File: src/rtl/updown_event_counter.sv
// Push-button up/down event counter: synchronised inputs, rising-edge events, wrap/saturate.
// Optional input debounce filter enabled by `define UPDOWN_EVENT_COUNTER_DEBOUNCE_EN.
module updown_event_counter #(
    parameter int WIDTH           = 4,
    parameter int MAX_VAL         = 9,
    parameter int WRAP            = 1,
    parameter int DEBOUNCE_CYCLES = 16
) (
    input  logic             clk,
    input  logic             reset_n,
    input  logic             en,
    input  logic             inc,
    input  logic             dec,
    input  logic             clr,
    input  logic             load,
    input  logic [WIDTH-1:0] load_val,
    output logic [WIDTH-1:0] count,
    output logic             at_max,
    output logic             at_min,
    output logic             carry,
    output logic             borrow
);

    localparam logic [WIDTH-1:0] MAX_W = WIDTH'(MAX_VAL);

    generate
        if (MAX_VAL < 1 || MAX_VAL > (2 ** WIDTH) - 1) begin : g_bad_max_val
            $error("updown_event_counter: MAX_VAL out of range 1..2**WIDTH-1");
        end
    endgenerate

    logic [1:0] inc_sync;
    logic [1:0] dec_sync;
    logic [1:0] sync_lvl;
    logic [1:0] filt;
    logic [1:0] prev;
    logic [1:0] evt;
    logic       inc_evt;
    logic       dec_evt;

    logic [WIDTH-1:0] count_next;
    logic [WIDTH-1:0] load_clamped;
    logic             carry_next;
    logic             borrow_next;

    // Two-flop synchronisers for the raw button levels.
    always_ff @(posedge clk or negedge reset_n) begin
        if (!reset_n) begin
            inc_sync <= '0;
            dec_sync <= '0;
        end else begin
            inc_sync <= {inc_sync[0], inc};
            dec_sync <= {dec_sync[0], dec};
        end
    end

    assign sync_lvl = {dec_sync[1], inc_sync[1]};

`ifdef UPDOWN_EVENT_COUNTER_DEBOUNCE_EN
    localparam int CW = $clog2(DEBOUNCE_CYCLES + 1);

    logic [CW-1:0] db_cnt [2];

    // Filtered level flips only after DEBOUNCE_CYCLES consecutive differing samples.
    always_ff @(posedge clk or negedge reset_n) begin
        if (!reset_n) begin
            filt <= '0;
            for (int i = 0; i < 2; i++) begin
                db_cnt[i] <= '0;
            end
        end else begin
            for (int i = 0; i < 2; i++) begin
                if (sync_lvl[i] != filt[i]) begin
                    if (db_cnt[i] == CW'(DEBOUNCE_CYCLES - 1)) begin
                        filt[i]   <= sync_lvl[i];
                        db_cnt[i] <= '0;
                    end else begin
                        db_cnt[i] <= db_cnt[i] + CW'(1);
                    end
                end else begin
                    db_cnt[i] <= '0;
                end
            end
        end
    end
`else
    assign filt = sync_lvl;
`endif

    always_ff @(posedge clk or negedge reset_n) begin
        if (!reset_n) begin
            prev <= '0;
        end else begin
            prev <= filt;
        end
    end

    assign evt     = filt & ~prev;
    assign inc_evt = evt[0];
    assign dec_evt = evt[1];

    assign load_clamped = (load_val > MAX_W) ? MAX_W : load_val;

    // clr beats load beats events; simultaneous inc/dec events cancel out.
    always_comb begin
        count_next  = count;
        carry_next  = 1'b0;
        borrow_next = 1'b0;
        if (clr) begin
            count_next = '0;
        end else if (load) begin
            count_next = load_clamped;
        end else if (en && inc_evt && !dec_evt) begin
            if (count == MAX_W) begin
                carry_next = 1'b1;
                count_next = (WRAP != 0) ? '0 : MAX_W;
            end else begin
                count_next = count + WIDTH'(1);
            end
        end else if (en && dec_evt && !inc_evt) begin
            if (count == '0) begin
                borrow_next = 1'b1;
                count_next  = (WRAP != 0) ? MAX_W : '0;
            end else begin
                count_next = count - WIDTH'(1);
            end
        end
    end

    always_ff @(posedge clk or negedge reset_n) begin
        if (!reset_n) begin
            count  <= '0;
            carry  <= 1'b0;
            borrow <= 1'b0;
        end else begin
            count  <= count_next;
            carry  <= carry_next;
            borrow <= borrow_next;
        end
    end

    assign at_max = (count == MAX_W);
    assign at_min = (count == '0);

endmodule
File: config.mk
export PLATFORM = ihp-sg13g2
export DESIGN_NAME = updown_event_counter
export DESIGN_NICKNAME = d
export VERILOG_FILES = /design/src/rtl/updown_event_counter.sv
export SDC_FILE = /design/constraint.sdc
export NUM_CORES = 1
export LEC_CHECK = 0
export ABC_CLOCK_PERIOD_IN_PS = 1600
export BUFFER_PORTS_ARGS = -buffer_cell sg13g2_buf_2
export CORE_AREA = 18 18 81 84
export DETAILED_ROUTE_END_ITERATION = 7
export DIE_AREA = 0 0 99 102
export HOLD_SLACK_MARGIN = 0.1
export PLACE_DENSITY = 0.48
export SYNTH_ARGS = -nofsm -noshare
export SYNTH_HDL_FRONTEND = slang
export SYNTH_SLANG_ARGS = --single-unit
export TNS_END_PERCENT = 50
File: constraint.sdc
create_clock -name clk -period 1.6 [get_ports clk]
set_clock_uncertainty 0.05 [all_clocks]
set_input_delay 0.08 -clock clk [delete_from_list [all_inputs] [get_ports clk]]
set_output_delay 0.08 -clock clk [all_outputs]
set_load 0.02 [all_outputs]
# == After elaboration in Yosys (flattened, before gate mapping) ==
# Index checks and enable logic that the tools add are counted.
# Widths: inputs -> output; s select.
# op_classes
addsub,2
magnitude_cmp,1
eq_ne,1
n_mux,16
bitwise_logic,2
reduce_logical,8
# op_table
op,count
$mux 4,7
$mux 1,9
$add 4x1->4 const B,1
$eq 4x4->1 const B,1
$gt 4x4->1 const B,1
$logic_and 1x1->1,4
$logic_not 4->1,1
$reduce_bool 4->1,1
$sub 4x1->4 const B,1
$and 2x2->2,1
$logic_not 1->1,2
$not 2->2,1
# word_totals
ff_bits,12
inputBits,11
elab_cells,36

# == Depth between registers and ports, before layout ==
# logic_depth
depth_word,8
mapped_depth,5

# == Worst setup path after synthesis ==
# No wires, ideal clock.
# synth_path
path_kind,reg-to-reg
from,reg count[1]
to,reg count[3]
arrival_ns,1.015
required_time_ns,1.412
path_slack_ns,0.397
stages_incl_launch_ff,4
path_buffers,0
path_cell_list,dfrbpq_1 > nor4_1 > a221oi_1 > a221oi_1
# synth_via
elab_chain_cells,6
elab_cells_between_ends,10
classes_between,add/sub: 2; eq/ne: 1; mux: 6; reduce/logical: 1
# synth_rtl
item,line_no,source
from (decl),17,"output logic [WIDTH-1:0] count,"
from (signal assigned),136,count <= count_next;
$logic_not 4->1,--,
net at_min,19,"output logic at_min,"
$mux 4,121,if (count == '0) begin
$mux 4,120,end else if (en && dec_evt && !inc_evt) begin
$mux 4,113,end else if (en && inc_evt && !dec_evt) begin
$mux 4,111,end else if (load) begin
$mux 4,109,if (clr) begin
# The timed path passes the listed nets, and every way through them passes these cells. The select of a mux whose other input is x is not followed.
# A chain may end at the register's enable or synchronous reset.

# == Worst setup path in the final report ==
# layout_path
from,reg inc_sync[1]
to,reg count[2]
# layout_via
elab_chain_cells,6
elab_cells_between_ends,9
classes_between,mux: 3; bitwise: 1; reduce/logical: 5
# layout_rtl
item,line_no,source
from (decl),32,logic [1:0] inc_sync;
from (signal assigned),52,"inc_sync <= {inc_sync[0], inc};"
$and 2x2->2 (*),98,assign evt = filt & ~prev;
$logic_and 1x1->1 (2 in a row),113,
$mux 4,113,
$mux 4,111,
$mux 4,109,
# Every way passes the cells marked *; elsewhere a longest branch is shown, timed or not.

==> results.cfg <==
[placement]
io_buffers = 18
post-dp-hpwl_mm = 1.59
gp_congestion = 0.530
place_inst = 82
dp_slack_ps = 487
dpl_cell_area_sq_um = 1300

[power]
ir_drop_v = 0.00223
power.total_mw = 0.609
powerDensity_nw_per_um2 = 410
p_leak_nw = 166

[layout]
post-route-util = 0.371
synthToLayoutAreaGrowth_pct = 33.8
final_cell_mix = buf_2, dfrbpq_1, dlygate4sd3_1
num_antenna_cells = 0
fin_cells = 95
layout.nets = 108
fin_area_sq_um = 1490
layout-drive-gt1-share = 0.274
layout_commonest_cell = buf_2

[setup_path]
worstSetupPathType = flip-flop to flip-flop
crit_top_cell = a221oi_1
critPathLaunchType = flip-flop
worstSetupPathDepth = 6
crit_buf_inv = 1
required_ps = 1600
end_kind = flip-flop
critPathMaxFanout = 7
critPathTopFamily = compound AO/OA/AOI/OAI gates
crit_path_max_incr_delay_ps = 400
cp.arrival_ps = 1530
reg2reg_slack_ps = 70
r2r.worst_path.cells = 6
cp_slowest_cell = dlygate4sd3_1
path_cells = nor2b_2 > nor2_2 > o21ai_1 > a221oi_1 > a221oi_1 > dlygate4sd3_1

[timing]
holdWs_ps = 130
drv_fanout = 0
rsz0062_at_grt = false
fin_crit_sh = 0.954
fin_ws_ps = 73.4
tightest_slew_ps = 268
slew_headroom = 0.893
slew_viol_final = 0
fin_tns_setup_ps = 0
hold_viol = 0
fmax_ghz = 0.655
min_period_ps = 1530
setup_viol = 0

[clock_network]
cts_resized = 0
h-tree-depth = 1
clockRootBuffer = buf_2
cts_sinks = 12
numCtsBuffers = 3
cts_setup_buffers = 0
clk_latency_ps = 160
cts_tree = built
clock_path_buffers = 2
path_clk_slew_ps = 60
ctsHoldBuffers = 10

[floorplan]
die_area_sq_um = 10100
initial_utilization = 0.277
die_x_um = 99
rows = 17
die_h_um = 102
coreArea_sq_um = 4010
ioPinCount = 19
nWellTaps = 0

[route]
routedWlPerCell_um = 22.0
route.vias.total = 557
drc = 0
wl_metal4_um = 29
routed_wl_mm = 2.09
dr.pass1.iters = 4
via_per_inst = 5.86
drt.antenna.violating_nets = 0
drt-metal2-wl_mm = 1.16
wl_metal3_um = 907
drt_iter0_drc = 36

[yosys]
ys_warn_count = 1
syn-cell-area_sq_um = 1110
ys_types = 25
ys_seq_elements = 12
netlist_instances = 61
ys_seq_area_frac = 0.529
syn_avg_cell_area_sq_um = 18.2
synth_nets = 72

[hold_path]
holdPathStages = 3
hold_class = input port to flip-flop

[global_routing]
grt_max_degree = 9
grt_overflow = 0
grt_most_used_layer = Metal2
grt_first_pass_wirelength_mm = 3.71
use_metal2 = 0.0799
metal3_usage = 0.0554
grt_pass1_vias = 595
use_metal4 = 0
antenna_found_initial = 0
globalRouteTotalUtil = 0.0333

[run]
drv_cap = 0

[status]
outcome = complete, no violations
[sequential cells by signal, indices dropped and copies added, names as in the netlist]
| name | flops |
|---|---|
| borrow | 1 |
| carry | 1 |
| prev | 2 |
| inc_sync | 2 |
| count | 4 |
| dec_sync | 2 |
[final timing paths]
kind                          endpoint        start
setup / recovery              count[2]  inc_sync[1]
max in group asynchronous      prev[0]      reset_n
setup reg to reg              count[2]  inc_sync[1]
hold / removal                count[3]         load
hold reg to reg            inc_sync[1]  inc_sync[0]
min in group asynchronous     count[2]      reset_n
[logic make-up (layout without fill, tap and decap cells)]
| kind of cell | Yosys count | after routing | share of synthesized area |
|---|---|---|---|
| AND/OR/NAND/NOR | 27 | 27 | 0.247 |
| AO/OA/AOI/OAI | 13 | 13 | 0.136 |
| flip-flops | 12 | 12 | 0.529 |
| XOR/XNOR | 4 | 4 | 0.0523 |
| buffers and inverters | 4 | 38 | 0.0196 |
| multiplexers | 1 | 1 | 0.0163 |
[layer usage]
layer / up-vias / share of wire
Metal2: 241 / 0.55
Metal3: 12 / 0.43
Metal5: - / 0
Metal4: 0 / 0.014
Metal1: 304 / -
[Yosys cell counts]
cell	instances	area share
and4_1	1	0.013
nand3_1	1	0.0082
xor2_1	1	0.013
nand2_1	1	0.0065
nor2b_1	1	0.0082
a21oi_1	2	0.016
nand2b_2	1	0.013
and2_1	1	0.0082
a21o_1	1	0.011
inv_1	4	0.020
and3_1	1	0.011
a221oi_1	5	0.065
nand2b_1	4	0.033
nor2b_2	1	0.011
nand4_1	1	0.0098
xnor2_1	3	0.039
nor3_1	4	0.033
o21ai_1	4	0.033
nor2_1	5	0.033
mux2_1	1	0.016
dfrbpq_1	12	0.53
and4_2	2	0.029
a22oi_1	1	0.0098
nor4_1	2	0.020
nor2_2	1	0.0098
[area by class of cell]
cell class / count / area, sq um
clock buffer: 3 / 27.2
fill: 259 / 2520
inverter: 4 / 21.8
multi-input combinational: 45 / 501
sequential: 12 / 588
timing repair buffer: 31 / 348
[power breakdown]
part | internal [mW] | switching (mW) | total [mW]
clock | 0.0375 | 0.0558 | 0.0934
combinational | 0.0480 | 0.0446 | 0.0926
sequential | 0.414 | 0.00866 | 0.423
[worst register-to-register path, stage delays in order (launching register included)]
cell and delay, ps:
dfrbpq_1 190, nor2b_2 170, nor2_2 80, o21ai_1 220, a221oi_1 150, a221oi_1 160, dlygate4sd3_1 400
No activity file was read; power rests on OpenSTA's default activity.
